`src/rtl/relay_protect_fsm_if.sv`:
```
// Bus bundle between the relay protection controller and its host:
// sensor samples and operator controls in, relay drive and status out.
interface relay_protect_fsm_if #(
    parameter int N_CH   = 3,
    parameter int DATA_W = 8
);
    logic                     en;
    logic [N_CH*DATA_W-1:0]   sen;
    logic [DATA_W-1:0]        sen_ref;
    logic [DATA_W-1:0]        threshold;
    logic                     clr_latch;
    logic [N_CH-1:0]          relay;
    logic [4*N_CH-1:0]        ch_state;
    logic [N_CH-1:0]          def_fail;
    logic [2:0]               lcd_code;
    logic                     tick;

    modport master (
        output en, sen, sen_ref, threshold, clr_latch,
        input  relay, ch_state, def_fail, lcd_code, tick
    );

    modport slave (
        input  en, sen, sen_ref, threshold, clr_latch,
        output relay, ch_state, def_fail, lcd_code, tick
    );
endinterface

```
`src/rtl/relay_protect_fsm.sv`:
```
// Multi-channel overcurrent relay protection: per-channel debounce, open/reclose
// retry FSM with definitive-fail latch, plus a shared LCD message selector.
module relay_protect_fsm #(
    parameter int N_CH       = 3,
    parameter int DATA_W     = 8,
    parameter int TICK_DIV   = 800000,
    parameter int DEB_TICKS  = 4,
    parameter int OPEN_TICKS = 16,
    parameter int MAX_RETRY  = 3
) (
    input logic               clk,
    input logic               rst,
    relay_protect_fsm_if.slave bus
);
    localparam int TCNT_W  = (TICK_DIV > 1) ? $clog2(TICK_DIV) : 1;
    localparam int DWELL_W = $clog2(OPEN_TICKS + 1);
    localparam int RETRY_W = $clog2(MAX_RETRY + 1);

    localparam logic [TCNT_W-1:0]  TCNT_LAST = TCNT_W'(TICK_DIV - 1);
    localparam logic [2:0]         DEB_MAX   = 3'(DEB_TICKS);
    localparam logic [DWELL_W-1:0] DWELL_MAX = DWELL_W'(OPEN_TICKS);
    localparam logic [RETRY_W-1:0] RETRY_MAX = RETRY_W'(MAX_RETRY);

    typedef enum logic [3:0] {
        ST_IDLE     = 4'd0,
        ST_MONITOR  = 4'd1,
        ST_SUSPECT  = 4'd2,
        ST_OPEN     = 4'd3,
        ST_CLOSE    = 4'd4,
        ST_DEF_FAIL = 4'd5
    } state_t;

    logic [TCNT_W-1:0]  tcnt;
    logic               tick_now;
    logic [DWELL_W-1:0] hold;
    logic [N_CH-1:0]    recover;
    logic [N_CH-1:0]    is_def;
    logic [N_CH-1:0]    is_act;
    logic [N_CH-1:0]    is_mon;

    always_ff @(posedge clk) begin
        if (!rst)
            tcnt <= '0;
        else if (tcnt == TCNT_LAST)
            tcnt <= '0;
        else
            tcnt <= tcnt + 1'b1;
    end

    assign tick_now = (tcnt == TCNT_LAST);
    assign bus.tick = tick_now;

    for (genvar i = 0; i < N_CH; i++) begin : g_ch
        state_t             st_q, st_d;
        logic [2:0]         deb_q, deb_d, deb_inc;
        logic [DWELL_W-1:0] dwell_q, dwell_d, dwell_inc;
        logic [RETRY_W-1:0] retry_q, retry_d;
        logic [DATA_W-1:0]  smp;
        logic               over;
        logic               rec;

        assign smp       = bus.sen[i*DATA_W +: DATA_W];
        // Subtraction only matters once smp > sen_ref, so it can never wrap.
        assign over      = (smp > bus.sen_ref) && ((smp - bus.sen_ref) > bus.threshold);
        assign deb_inc   = deb_q + 3'd1;
        assign dwell_inc = dwell_q + 1'b1;

        always_ff @(posedge clk) begin
            if (!rst) begin
                st_q    <= ST_IDLE;
                deb_q   <= '0;
                dwell_q <= '0;
                retry_q <= '0;
            end else begin
                st_q    <= st_d;
                deb_q   <= deb_d;
                dwell_q <= dwell_d;
                retry_q <= retry_d;
            end
        end

        always_comb begin
            st_d    = st_q;
            deb_d   = deb_q;
            dwell_d = dwell_q;
            retry_d = retry_q;
            rec     = 1'b0;
            case (st_q)
                ST_IDLE: begin
                    if (bus.en) st_d = ST_MONITOR;
                end
                ST_MONITOR: begin
                    if (!bus.en) begin
                        st_d = ST_IDLE;
                    end else if (tick_now && over) begin
                        deb_d   = 3'd1;
                        dwell_d = '0;
                        st_d    = (DEB_MAX == 3'd1) ? ST_OPEN : ST_SUSPECT;
                    end
                end
                ST_SUSPECT: begin
                    if (!bus.en) begin
                        st_d  = ST_IDLE;
                        deb_d = '0;
                    end else if (tick_now) begin
                        if (over) begin
                            deb_d = deb_inc;
                            if (deb_inc == DEB_MAX) begin
                                st_d    = ST_OPEN;
                                dwell_d = '0;
                            end
                        end else begin
                            st_d  = ST_MONITOR;
                            deb_d = '0;
                        end
                    end
                end
                ST_OPEN: begin
                    if (tick_now) begin
                        dwell_d = dwell_inc;
                        if (dwell_inc == DWELL_MAX) begin
                            st_d    = ST_CLOSE;
                            retry_d = retry_q + 1'b1;
                            deb_d   = '0;
                        end
                    end
                end
                ST_CLOSE: begin
                    if (tick_now) begin
                        if (over) begin
                            if (retry_q == RETRY_MAX) begin
                                st_d = ST_DEF_FAIL;
                            end else begin
                                st_d    = ST_OPEN;
                                dwell_d = '0;
                            end
                        end else begin
                            deb_d = deb_inc;
                            if (deb_inc == DEB_MAX) begin
                                st_d    = ST_MONITOR;
                                retry_d = '0;
                                rec     = 1'b1;
                            end
                        end
                    end
                end
                ST_DEF_FAIL: begin
                    if (bus.clr_latch) begin
                        st_d    = ST_IDLE;
                        deb_d   = '0;
                        dwell_d = '0;
                        retry_d = '0;
                    end
                end
                default: st_d = ST_IDLE;
            endcase
        end

        assign recover[i]           = rec;
        assign is_def[i]            = (st_q == ST_DEF_FAIL);
        assign is_act[i]            = (st_q == ST_SUSPECT) || (st_q == ST_OPEN) || (st_q == ST_CLOSE);
        assign is_mon[i]            = (st_q == ST_MONITOR);
        assign bus.relay[i]         = (st_q == ST_OPEN) || (st_q == ST_DEF_FAIL);
        assign bus.def_fail[i]      = is_def[i];
        assign bus.ch_state[4*i +: 4] = st_q;
    end

    // A fresh recovery on any channel restarts the "disappeared" message window.
    always_ff @(posedge clk) begin
        if (!rst)
            hold <= '0;
        else if (|recover)
            hold <= DWELL_MAX;
        else if (tick_now && (hold != '0))
            hold <= hold - 1'b1;
    end

    assign bus.lcd_code = (|is_def)      ? 3'd4 :
                          (|is_act)      ? 3'd2 :
                          (hold != '0)   ? 3'd3 :
                          (|is_mon)      ? 3'd1 : 3'd0;
endmodule

```
`src/flat_wrapper.sv`:
```
// flat-port wrapper written by rule: the top's interface ports become plain ports
module relay_protect_fsm_flat 
#(
    parameter int N_CH       = 3,
    parameter int DATA_W     = 8,
    parameter int TICK_DIV   = 800000,
    parameter int DEB_TICKS  = 4,
    parameter int OPEN_TICKS = 16,
    parameter int MAX_RETRY  = 3
)
  (clk, rst, bus_en, bus_sen, bus_sen_ref, bus_threshold, bus_clr_latch, bus_relay, bus_ch_state, bus_def_fail, bus_lcd_code, bus_tick);
  relay_protect_fsm_if #(.N_CH(N_CH), .DATA_W(DATA_W)) bus_i ();
  input logic clk;
  input logic rst;
  input wire logic [$bits(bus_i.en)-1:0] bus_en;
  input wire logic [$bits(bus_i.sen)-1:0] bus_sen;
  input wire logic [$bits(bus_i.sen_ref)-1:0] bus_sen_ref;
  input wire logic [$bits(bus_i.threshold)-1:0] bus_threshold;
  input wire logic [$bits(bus_i.clr_latch)-1:0] bus_clr_latch;
  output wire logic [$bits(bus_i.relay)-1:0] bus_relay;
  output wire logic [$bits(bus_i.ch_state)-1:0] bus_ch_state;
  output wire logic [$bits(bus_i.def_fail)-1:0] bus_def_fail;
  output wire logic [$bits(bus_i.lcd_code)-1:0] bus_lcd_code;
  output wire logic [$bits(bus_i.tick)-1:0] bus_tick;
  assign bus_i.en = bus_en;
  assign bus_i.sen = bus_sen;
  assign bus_i.sen_ref = bus_sen_ref;
  assign bus_i.threshold = bus_threshold;
  assign bus_i.clr_latch = bus_clr_latch;
  assign bus_relay = bus_i.relay;
  assign bus_ch_state = bus_i.ch_state;
  assign bus_def_fail = bus_i.def_fail;
  assign bus_lcd_code = bus_i.lcd_code;
  assign bus_tick = bus_i.tick;
  relay_protect_fsm #(.N_CH(N_CH), .DATA_W(DATA_W), .TICK_DIV(TICK_DIV), .DEB_TICKS(DEB_TICKS), .OPEN_TICKS(OPEN_TICKS), .MAX_RETRY(MAX_RETRY)) u_core (.clk(clk), .rst(rst), .bus(bus_i));
endmodule
```
`config.mk`:
```
export PLATFORM = asap7
export DESIGN_NAME = relay_protect_fsm_flat
export DESIGN_NICKNAME = d
export VERILOG_FILES = /design/src/rtl/relay_protect_fsm_if.sv /design/src/rtl/relay_protect_fsm.sv /design/src/flat_wrapper.sv
export SDC_FILE = /design/constraint.sdc
export NUM_CORES = 1
export LEC_CHECK = 0
export ABC_AREA = 1
export BUFFER_PORTS_ARGS = -buffer_cell BUFx2_ASAP7_75t_R
export CAP_MARGIN = 25
export CORE_MARGIN = 2
export CORE_UTILIZATION = 66
export CORNER = TC
export DETAILED_ROUTE_END_ITERATION = 6
export PLACE_DENSITY = 0.95
export SLEW_MARGIN = 20
export SYNTH_ARGS = -nofsm -noshare
export SYNTH_HDL_FRONTEND = slang
export SYNTH_SLANG_ARGS = --single-unit
```
`constraint.sdc`:
```
# times in ps, capacitances in fF
create_clock -name clk -period 1340 [get_ports clk]
set_input_delay 201 -clock clk [delete_from_list [all_inputs] [get_ports clk]]
set_output_delay 201 -clock clk [all_outputs]
set_load 1 [all_outputs]
```
Word-level counts from Yosys, hierarchy flattened

Cells that the tools add are included.
W data, S select, Z words.

Flip-flop bits (word level): 67
Bits in latches: 0
RAM bits: 0
Memory bits (read-only): 0
Word-level logic and storage cells: 306
Memories kept: 0

Add/sub/neg operators: 14
Multipliers: 0
Div/mod/pow operators: 0
Order comparisons: 6
Equality and inequality tests: 82
Shift operators: 0
Muxes and demuxes: 143
Bitwise operators: 1
Reductions and logical operators: 45

Operators by type and width:

| cell                    | number |
|---|---|
| $mux W5                 | 33 |
| $mux W4                 | 35 |
| $mux W3                 | 34 |
| $pmux W5 S5             | 3 |
| $pmux W4 S6             | 3 |
| $reduce_and A9 Y1       | 6 |
| $gt A8 B8 Y1            | 6 |
| $ne A2 B1 Y1 const B    | 24 |
| $pmux W3 S5             | 3 |
| $ne A2 B2 Y1 const B    | 21 |
| $reduce_and A12 Y1      | 3 |
| $mux W2                 | 16 |
| $eq A4 B2 Y1 const B    | 6 |
| $eq A4 B3 Y1 const B    | 6 |
| $sub A8 B8 Y8           | 3 |
| $reduce_and A7 Y1       | 3 |
| $add A20 B1 Y20 const B | 1 |
| $eq A20 B20 Y1 const B  | 1 |
| $reduce_bool A5 Y1      | 4 |
| $pmux W2 S3             | 3 |
| $add A5 B1 Y5 const B   | 3 |
| $eq A5 B5 Y1 const B    | 3 |
| $mux W1                 | 13 |
| $eq A4 B1 Y1 const B    | 3 |
| other kinds (18)        | 55 |

Depth between registers and ports, before layout

Gate-level depths: netlist of the first run.

Depth after elaboration: 8
Gate-level depth with buffers: 21
Depth with buffers taken out: 21

Least setup slack after synthesis of the first run

Ideal clock, no wire load.

Kind: in2reg
From: in bus_sen_ref[1]
To: reg u_core.g_ch[2].st_q[0]
Library setup time: 21.6 ps
Arrival time: 599.6 ps
Data required time: 1318.4 ps
Slack: 718.7 ps
Cell stages on the path: 20
Cells stage by stage: BUFx4f > INVx3 > FAx1 > INVx1 > NAND2x2 > AOI21x1 > AOI21x1 > NAND2x1 > AOI21x1 > NOR2x1 > NOR2x1 > NAND3x1 > NAND2x2 > NAND2x2 > INVx3 > NAND2x1 > NOR2x1 > NOR2x2 > NAND2x1 > AOI21x1

Word-level cells in the longest chain between the ends: 7
Elaborated cells between the ends (all ways): 15
Those cells by class: add/sub: 1; order compare: 2; eq/ne: 3; mux: 6; reduce/logical: 3

RTL lines:

| what                  | line                     | source |
|---|---|---|
| start, declared       | flat_wrapper.sv:17       | `input wire logic [$bits(bus_i.sen_ref)-1:0] bus_sen_ref;` |
| $sub A8 B8 Y8         | relay_protect_fsm.sv:64  | `assign over = (smp > bus.sen_ref) && ((smp - bus.sen_ref) > bus.threshold);` |
| $gt A8 B8 Y1          | relay_protect_fsm.sv:64  |  |
| $logic_and A1 B1 Y1 * | relay_protect_fsm.sv:64  |  |
| $mux W4               | relay_protect_fsm.sv:106 | `if (over) begin` |
| $mux W4               | relay_protect_fsm.sv:105 | `end else if (tick_now) begin` |
| $mux W4               | relay_protect_fsm.sv:102 | `if (!bus.en) begin` |
| $pmux W4 S6           | relay_protect_fsm.sv:88  | `case (st_q)` |
| end signal, assigned  | relay_protect_fsm.sv:75  | `st_q <= st_d;` |
| end, declared         | relay_protect_fsm.sv:54  | `state_t st_q, st_d;` |

Mark *: on every way between the ends. The rest lies on a longest branch, timed or not. The select of a mux whose other input is x is not followed.
A chain may end at the register's enable or synchronous reset.

Final worst setup path of the first run

From: in bus_sen_ref[0]
To: reg u_core.g_ch[0].deb_q[0]

Word-level cells in the longest chain between the ends: 7
Elaborated cells between the ends (all ways): 12
Those cells by class: add/sub: 1; order compare: 2; eq/ne: 2; mux: 4; reduce/logical: 3

RTL lines:

| what                  | line                     | source |
|---|---|---|
| $sub A8 B8 Y8         | relay_protect_fsm.sv:64  |  |
| $gt A8 B8 Y1          | relay_protect_fsm.sv:64  |  |
| $logic_and A1 B1 Y1 * | relay_protect_fsm.sv:64  |  |
| $mux W3               | relay_protect_fsm.sv:106 |  |
| $mux W3               | relay_protect_fsm.sv:105 |  |
| $mux W3               | relay_protect_fsm.sv:102 |  |
| $pmux W3 S5           | relay_protect_fsm.sv:88  |  |
| end signal, assigned  | relay_protect_fsm.sv:71  | `deb_q <= '0;` |
| end signal, assigned  | relay_protect_fsm.sv:76  | `deb_q <= deb_d;` |
| end, declared         | relay_protect_fsm.sv:55  | `logic [2:0] deb_q, deb_d, deb_inc;` |

Marked as above.

==> summary.md, run 1 <==
| Metric | Value |
|---|---|
| Status | complete, no violations |
| Post-Synthesis Cell Area | between 100 and 150 um2 |
| I/O pin total | 66 |
| Drt wl/cell | around 1.8 um |
| Antenna-violating nets left | 0 |
| Clk sink count | 64 |
| Nets@finish | approximately 1100 |
| RSZ-0062 raised after global routing | no |
| PwrDens | around 2100 mW/mm2 |
| Clk_skew | roughly 4.4 ps |
| Mean post-synth cell area | 0.107 um2 |
| Slew @ Worst Pin | ~130 ps |
| Fillcell total | ~760 |
| Max-slew violations | 0 |
| Synthesis-to-finish area growth | 7.22% |
| I/O Buffers | 62 |
| Top cell type by total area after synthesis | DFFHQNx1 |
| Worst Hold Class | register to register |
| Rel. slew slack | between 60% and 70% |
| Clock Latency Late Sink | 63 ps |
| # setup viols final | 0 |
| Setup Fix Bufs, Post-CTS | 0 |
| Die height | about 17 um |
| Slowest stage delay, CP | 89 ps |
| Final worst slack | 727 ps |
| CP Launch Type | input port |
| FP Rows | 46 |
| Clock Path Buffers | 2 |
| Fin crit share | 45.7% |
| Worst-path cell chain | BUFx2, INVx2, NOR2x1, FAx1, INVx1, AOI22x1, OA211x2, AOI21x1, AOI21x1, OAI21x1, NAND2x2, OAI21x1, NAND3x1, NOR2x1, NAND2x1, AOI21x1 |
| Synth top area share | around 18% |
| First-pass GRT wire length | ~3.5 mm |
| Final hold viol count | 0 |
| Initial core utilization | 67.9% |
| Gpl congestion | between 0.5 and 0.6 |
| Post-CTS Resized | 0 |
| Yosys warning count | 1 |
| Routed WL | approximately 2.1 mm |
| Largest net degree at the start of global routing | 30 |
| Clock root cell | BUFx4 |
| Register-to-register setup slack | ~840 ps |
| Post-detail-place hpwl | roughly 1.7 mm |
| Total core area | about 160 um2 |
| Die area | between 200 and 300 um2 |
| WP data arrival | 660 ps |
| CP endpoint kind | register |
| Gr usage total | around 9.2% |
| Placed cells | ~1100 |
| Post-Synthesis Cells | roughly 1000 |
| Num CTS Buffers | 9 |
| Vias | 8051 |
| Tmin final | around 610 ps |
| Vias in the first global route | ~7600 |
| H-tree level count | 3 |
| VDD IR max | 0.000808 V |
| Synth Flop Type | DFFHQNx1 |
| Fmax achieved | 1.63 GHz |
| DRC viols | 0 |
| Clk pin slew, worst setup/hold paths | 24 ps |
| Top cells by area, synth | DFFHQNx1, NAND2x1, AOI21x1 |
| Die X | 16.7 um |
| Pleak | 94.9 nW |
| Fin cells | 1146 |
| Setup TNS Final | 0 ps |
| Hold Buf Count CTS | 0 |
| Detailed Routing Iterations Pass 1 | 4 |
| GRT overflow | 0 |
| Final hold slack | between 60 and 70 ps |
| Avg Vias per Cell | about 7.0 |
| Share of layout cells above drive strength 1 | a little over a fifth |
| Seq cells post-synth | 64 |
| Crit path kind | input port to register |
| CP Max Fanout | 6 |
| Critical Path RT | between 1000 and 1500 ps |
| Fraction of registers with async set or reset after synthesis | 0% |
| Max_cap viols | 0 |
| Worst slack, placed | ~670 ps |
| Number of diodes | 0 |
| Cell mode on critical path | AOI21x1 |
| Synth cell types | 42 |
| CTS tree | done |
| Util after Layout | between 70% and 80% |
| Slowest-stage cell, CP | FAx1 |
| Register area share after synthesis | between 10% and 20% |
| Drt initial violations | between 150 and 200 |
worst paths after layout:
path / startpoint / end / depth (start not counted)
worst min register to register: u_core.tcnt[17]$_SDFF_PP0_ / u_core.tcnt[17]$_SDFF_PP0_ / 1
worst max register to register: u_core.tcnt[0]$_SDFF_PP0_ / u_core.hold[3]$_SDFFE_PP0P_ / 15
worst max-delay path: bus_sen_ref[0] / u_core.g_ch[0].deb_q[0]$_SDFFE_PN0P_ / 16
worst min-delay path: u_core.tcnt[17]$_SDFF_PP0_ / u_core.tcnt[17]$_SDFF_PP0_ / 1
metrics by stage:
stage / total power [mW] / area [um2]
finish: 0.243 / 114
global route: 0.252 / 114
CTS: 0.243 / 114
detailed placement: 0.193 / 112
global placement: 0.191 / 112
floorplan: 0.178 / 106
report_power, final:
part	internal, mW	switching, mW
clock network	0.0285	0.0235
logic	0.0465	0.0731
registers	0.0658	0.00576
total	0.141	0.102
cell type report:
type,count,area [um2],area share [%]
repair buffers,63,4.61,4.05
flip-flops and latches,64,18.7,16.4
clock buffers,13,1.88,1.65
tie cells,3,0.131,0.115
well taps,92,2.68,2.36
multi-input cells,742,78.0,68.5
inverters,166,7.52,6.61
clock inverters,3,0.321,0.282
sequential cells by signal (all words and copies together), names as in the netlist:
name / flops
u_core.g_ch.dwell_q: 15
u_core.g_ch.st_q: 9
u_core.tcnt: 20
u_core.g_ch.deb_q: 9
u_core.hold: 5
u_core.g_ch.retry_q: 6
metal layers:
metal | GRT usage [%] | wire length, um
M7 | 0 | 0
M6 | 0 | 0
M5 | 2.46 | 52
M4 | 2.02 | 208
M3 | 19.9 | 1090
M2 | 19.7 | 737
layout by cell type, fill, tap and decap left out, drive strengths merged:
cell type | Yosys | routed
AND4 | 7 | 7
TIELO | 1 | 3
NAND3 | 20 | 20
XNOR2 | 21 | 21
OR2 | 5 | 5
NAND2 | 150 | 150
OAI22 | 3 | 3
DFFHQN | 64 | 64
OR4 | 4 | 4
OR3 | 18 | 18
OAI21 | 76 | 76
FA | 3 | 3
BUF | 23 | 76
OA211 | 2 | 2
OA22 | 1 | 1
XOR2 | 10 | 10
AOI22 | 6 | 6
AND3 | 57 | 57
AOI21 | 98 | 98
MAJ | 3 | 3
AOI211 | 3 | 3
AOI221 | 1 | 1
NOR3 | 4 | 4
AND5 | 4 | 4
AO221 | 1 | 1
NOR2 | 127 | 127
INV | 166 | 169
OA21 | 18 | 18
AND2 | 53 | 53
AO21 | 47 | 47
cells in the mapped netlist, types with 16 or more instances:
master and instances:
INVx1 154, NAND2x1 134, NOR2x1 116, AOI21x1 98, OAI21x1 76, DFFHQNx1 64
AND3x1 57, AND2x2 52, AO21x1 47, XNOR2x2 19, NAND3x1 18, OA21x2 18
OR3x1 18, BUFx2 17, NAND2x2 16
logic make-up after synthesis:
family / after synthesis / share of synthesized area [%]
AOI/OAI and AO/OA: 256 / 27.1
xor gates and xnor gates: 31 / 4.72
adders and majority gates: 6 / 0.948
buffers and inverters: 189 / 8.88
DFF: 64 / 17.6
other: 1 / 0.0412
and+or+nand+nor: 449 / 40.7
critical path, delay by kind of cell:
kind	cells	cell delay, ps
buf+inv	3	77
compound gates	7	166
simple gates	5	121
fa+ha+maj	1	89
(Power assumes the default switching activity.)
==> run 2: changes to the inputs <==
CORE_UTILIZATION = 56   (was 66)
PLACE_DENSITY = 0.88   (was 0.95)
clock period = 525 ps   (was 1340 ps; I/O delays follow)
==> run 2 against run 1 <==
Compared with the run above:
- register-to-register slack got worse by 810 ps
- worst setup slack got worse by 690 ps
- critical path depth rose by 1
- combinational power rose to 2.6 times the previous value
- global-route usage fell by 1.4 points
- first-iteration DRC count rose by 9.9%
- critical endpoint is now u_core.g_ch[1].dwell_q[3]$_SDFFE_PN0P_
- largest cell class unchanged
- highest routed layer unchanged
==> summary.md, run 2 (synthesis gave the netlist of run 1 again) <==
| Metric | Value |
|---|---|
| Hold path depth | 1 |
| PwrDens | 5350 mW/mm2 |
| Register-to-register setup slack | between 30 and 40 ps |
| Rel. slew slack | ~60% |
| Drt initial violations | about 200 |
| Die area | ~320 um2 |
| Setup TNS Final | 0 ps |
| Clock root cell | BUFx4 |
| Worst slack, placed | -9.64 ps |
| Commonest non-fill, non-tap cell in the layout | INVx1 |
| Tmin final | between 400 and 500 ps |
| Initial core utilization | 57.3% |
| WP data arrival | roughly 540 ps |
| Placed cells | roughly 1100 |
| Fmax achieved | 2.04 GHz |
| Largest net degree at the start of global routing | 30 |
| Post-CTS Resized | 0 |
| Vias in the first global route | 7439 |
| Max FFs per register | 20 |
| Pleak | 95.1 nW |
| Final worst slack | roughly 34 ps |
| CP endpoint kind | register |
| Clk_skew | a little under 5 ps |
| Clock Latency Late Sink | ~64 ps |
| Hold Crit Start | u_core.tcnt[17]$_SDFF_PP0_ |
| Detailed Routing Iterations Pass 1 | 4 |
| I/O Buffers | between 60 and 70 |
| Worst r2r src | u_core.tcnt[0]$_SDFF_PP0_ |
| Gr usage total | 7.75% |
| Fin cells | about 1200 |
| Share of layout cells above drive strength 1 | between 20% and 30% |
| RSZ-0062 raised after global routing | no |
| H-tree level count | 3 |
| CTS tree | done |
| Worst Hold Class | register to register |
| CP Max Fanout | 11 |
| Routed WL | slightly above 2 mm |
| Avg Vias per Cell | 6.91 |
| Drt wl/cell | ~1.7 um |
| Hold Buf Count CTS | 0 |
| Reg2Reg Depth | 17 |
| Total core area | 185 um2 |
| Die X | roughly 18 um |
| Crit path kind | register to register |
| Setup Fix Bufs, Post-CTS | 0 |
| Vias | between 8000 and 9000 |
| Critical Path RT | about 570 ps |
| Top flop regs | u_core.tcnt: 20 flops, u_core.g_ch.dwell_q: 15 flops |
| Gpl congestion | around 0.57 |
| GR Util M4 | 1.97% |
| Clock Path Buffers | 2 |
| Grt peak-use layer | M2 |
| Slew @ Worst Pin | 128 ps |
| First-pass GRT wire length | around 3.4 mm |
| FP Rows | 50 |
| Post-detail-place hpwl | about 1.7 mm |
| Max-slew violations | 0 |
| Worst R2R End | u_core.g_ch[1].dwell_q[3]$_SDFFE_PN0P_ |
| Antenna-violating nets left | 0 |
| Largest Register | u_core.tcnt |
| # setup viols final | 0 |
| Grt M2 use | 17.4% |
| Number of diodes | 0 |
| GRT overflow | 0 |
| Clk pin slew, worst setup/hold paths | roughly 27 ps |
| VDD IR max | ~0.0017 V |
| Commonest cells after routing, fill and taps aside | INVx1, NAND2x1, NOR2x1 |
| Synthesis-to-finish area growth | 7.62% |
| CP Launch Type | register |
| I/O pin total | 66 |
| Status | complete, no violations |
| Die height | 17.8 um |
| Fin crit share | between 90% and 100% |
| Area post-placement | roughly 110 um2 |
| Max_cap viols | 0 |
| Num CTS Buffers | 9 |
| Final instance area | 114 um2 |
| Grt M3 use | between 10% and 20% |
| Final hold viol count | 0 |
| Clk sink count | 64 |
| Worst hold path endpoint | u_core.tcnt[17]$_SDFF_PP0_ |
| Nets@finish | ~1100 |
| DRC viols | 0 |
[run 2: final cells by class]
class	instances	area, um2
multi-input cells	742	78.0
well taps	100	2.92
tie cells	3	0.131
repair buffers	68	5.04
clock buffers	10	1.36
flip-flops and latches	64	18.7
fillers	1012	70.9
inverters	166	7.52
clock inverters	6	0.598
[run 2: per-layer routing]
metal  part of all wire [%]  routed length, um
M2                       37                753
M5                      2.2                 44
M3                       51               1020
M6                        0                  0
M4                      9.4                190
M7                        0                  0
[run 2: per-stage QoR]
stage          power (mW)  utilization [%]  hold WS [ps]
4_1_cts             0.612             61.7          61.7
3_3_place_gp        0.492             60.7          61.9
2_1_floorplan       0.455                -          57.6
6_report            0.611             61.7          61.6
3_5_place_dp        0.496             60.7          61.7
5_1_grt             0.633             61.7          62.9
[run 2: worst max path at each step]
stage                               from                                     end  slack [ps]  cells past startpoint
2_1_floorplan             bus_sen_ref[1]     u_core.g_ch[2].st_q[0]$_SDFFE_PN0P_          26                     20
3_3_place_gp              bus_sen_ref[0]    u_core.g_ch[1].deb_q[2]$_SDFFE_PN0P_           1                     19
3_5_place_dp              bus_sen_ref[0]     u_core.g_ch[2].st_q[0]$_SDFFE_PN0P_         -10                     20
4_1_cts        u_core.tcnt[0]$_SDFF_PP0_  u_core.g_ch[1].dwell_q[3]$_SDFFE_PN0P_          39                     17
5_1_grt        u_core.tcnt[0]$_SDFF_PP0_  u_core.g_ch[1].dwell_q[3]$_SDFFE_PN0P_          13                     17
6_report       u_core.tcnt[0]$_SDFF_PP0_  u_core.g_ch[1].dwell_q[3]$_SDFFE_PN0P_          34                     17
[run 2: report_power, final]
part	internal, mW	switching, mW
sequential	0.168	0.0146
combinational	0.121	0.186
clock	0.0565	0.0640
[run 2: critical path: stages, from the launching register on]
cell      delay, ps
DFFHQNx1         66
NOR2x1           23
NAND2x1          22
OR3x1            28
NOR2x1           18
NAND2x1          23
NOR2x1           31
AND2x2           32
NAND2x1          56
AOI22x1          37
NAND2x1          22
NOR2x1           12
INVx1            12
AOI21x1          13
NAND2x2          21
BUFx3            27
OAI21x1          14
AOI21x1          14
==> run 3: changes to the inputs <==
REMOVE_ABC_BUFFERS = 1   (was unset)
==> run 3 against run 2 <==
Compared with the run above:
- routed wire length decreased by 0.20%
- critical path depth unchanged
- fmax increased by 2.9%
- sequential cell count unchanged
- total power increased by 4.6%
- count of clock-buffer cells in the layout increased by 5
- global-route usage about the same
- non-clock buffer count increased by 1
- combinational power about the same
- critical path type unchanged
- critical endpoint unchanged
- highest routed layer unchanged
==> summary.md, run 3 (synthesis gave the netlist of run 1 again) <==
| Metric | Value |
|---|---|
| Nets@finish | between 1000 and 1500 |
| Post-detail-place hpwl | roughly 1.7 mm |
| Synthesis-to-finish area growth | 8.27% |
| Slew @ Worst Pin | ~130 ps |
| Tmin final | between 400 and 500 ps |
| Commonest non-fill, non-tap cell in the layout | INVx1 |
| Slowest stage delay, CP | about 66 ps |
| CP Launch Type | register |
| Clock Path Buffers | 2 |
| Detailed Routing Iterations Pass 1 | 4 |
| Fin crit share | approximately nine tenths |
| CTS tree | done |
| Drt initial violations | 163 |
| Total core area | between 150 and 200 um2 |
| Die height | around 18 um |
| Number of diodes | 0 |
| Gpl congestion | ~0.58 |
| Clk pin slew, worst setup/hold paths | 21 ps |
| Setup Fix Bufs, Post-CTS | 0 |
| DRC viols | 0 |
| Worst-path cell chain | NOR2x1, NAND2x1, OR3x1, NOR2x1, NAND2x1, NOR2x1, AND2x2, NAND2x1, AOI22x1, NAND2x1, NOR2x1, INVx1, AOI21x1, NAND2x2, INVx3, NAND3x1, AOI21x1 |
| Avg Vias per Cell | between 6 and 7 |
| Fillcell total | between 900 and 1000 |
| Max-slew violations | 0 |
| PnR Total Power | about 0.64 mW |
| Drt wl/cell | approximately 1.7 um |
| Clock Latency Late Sink | between 60 and 70 ps |
| Clock root cell | BUFx4 |
| Largest Register | u_core.tcnt |
| Num CTS Buffers | 9 |
| Final hold slack | roughly 63 ps |
| Share of layout cells above drive strength 1 | around 22% |
| Status | complete, no violations |
| PwrDens | 5560 mW/mm2 |
| I/O pin total | 66 |
| Setup TNS Final | 0 ps |
| H-tree level count | 3 |
| Slowest-stage cell, CP | DFFHQNx1 |
| I/O Buffers | 62 |
| Post-CTS Resized | 0 |
| Pleak | roughly 96 nW |
| Critical Path RT | between 500 and 600 ps |
| Top cell family by delay on the critical path | simple AND/OR/NAND/NOR gates |
| Die area | ~320 um2 |
| CP endpoint kind | register |
| Max_cap viols | 0 |
| Rel. slew slack | roughly three fifths |
| # setup viols final | 0 |
| Routed WL | 2.01 mm |
| Worst Path Buf+Inv | 2 |
| Die X | ~18 um |
| Fmax achieved | 2.09 GHz |
| FP Rows | 50 |
| Worst Hold Class | register to register |
| First-pass GRT wire length | around 3.4 mm |
| Worst slack, placed | between 2 and 2.5 ps |
| Clk_skew | 3.98 ps |
| RSZ-0062 raised after global routing | no |
| CP Max Fanout | 8 |
| Hold Buf Count CTS | 0 |
| Vias | between 7000 and 8000 |
| Final hold viol count | 0 |
| Gr usage total | a little under 8% |
| Vias in the first global route | between 7000 and 8000 |
| Clk sink count | 64 |
| Final worst slack | around 47 ps |
| VDD IR max | approximately 0.0019 V |
| Commonest cells after routing, fill and taps aside | INVx1, NAND2x1, NOR2x1 |
| GRT overflow | 0 |
| Antenna-violating nets left | 0 |
| Util after Layout | between 60% and 70% |
| Largest net degree at the start of global routing | 30 |
| Crit path kind | register to register |
| Max FFs per register | 20 |
| Initial core utilization | a little under three fifths |
| Top flop regs | u_core.tcnt: 20 flops, u_core.g_ch.dwell_q: 15 flops |
| WP data arrival | between 500 and 600 ps |
## run 3: cell count changes in the layout (fill, tap and decap cells not counted)
cell    before  now
INVx3        6    5
BUFx24       1    2
BUFx10       0    3
BUFx2       62   63
INVx6        3    0
BUFx3        6    7
INVx5        1    0
## run 3: where the power goes
part | internal, mW | total, mW | switching (mW)
registers | 0.168 | 0.183 | 0.0147
logic | 0.120 | 0.306 | 0.186
clock network | 0.0949 | 0.150 | 0.0554
## run 3: layout make-up
cell class / count / area, um2 / share of cell area [%]
Inverter: 166 / 7.52 / 6.54
Sequential cell: 64 / 18.7 / 16.2
Clock inverter: 1 / 0.0729 / 0.0634
Tap cell: 100 / 2.92 / 2.54
Clock buffer: 15 / 2.48 / 2.16
Multi-Input combinational cell: 742 / 78.0 / 67.9
Tie cell: 3 / 0.131 / 0.114
Timing Repair Buffer: 69 / 5.13 / 4.46
## run 3: path summary, 6_finish.rpt
kind | cells past startpoint | to | startpoint | slack, ps
max reg2reg | 17 | u_core.g_ch[1].dwell_q[3]$_SDFFE_PN0P_ | u_core.tcnt[0]$_SDFF_PP0_ | 47
min reg2reg | 1 | u_core.tcnt[17]$_SDFF_PP0_ | u_core.tcnt[17]$_SDFF_PP0_ | 63
min | 1 | u_core.tcnt[17]$_SDFF_PP0_ | u_core.tcnt[17]$_SDFF_PP0_ | 63
max | 17 | u_core.g_ch[1].dwell_q[3]$_SDFFE_PN0P_ | u_core.tcnt[0]$_SDFF_PP0_ | 47
## run 3: metal layers
metal	vias up	GRT usage, %	wire (um)
M7	-	0	0
M6	0	0	0
M5	0	1.59	38
M4	35	2.02	201
M3	384	16.2	1000
M2	4185	17.6	766
M1	3315	-	-
## run 3: per-stage QoR
stage,instance area (um2),instances
final,115,1160
after global routing,115,1160
after CTS,115,1160
after detailed placement,112,1144
after global placement,112,1144
after floorplan,104,975
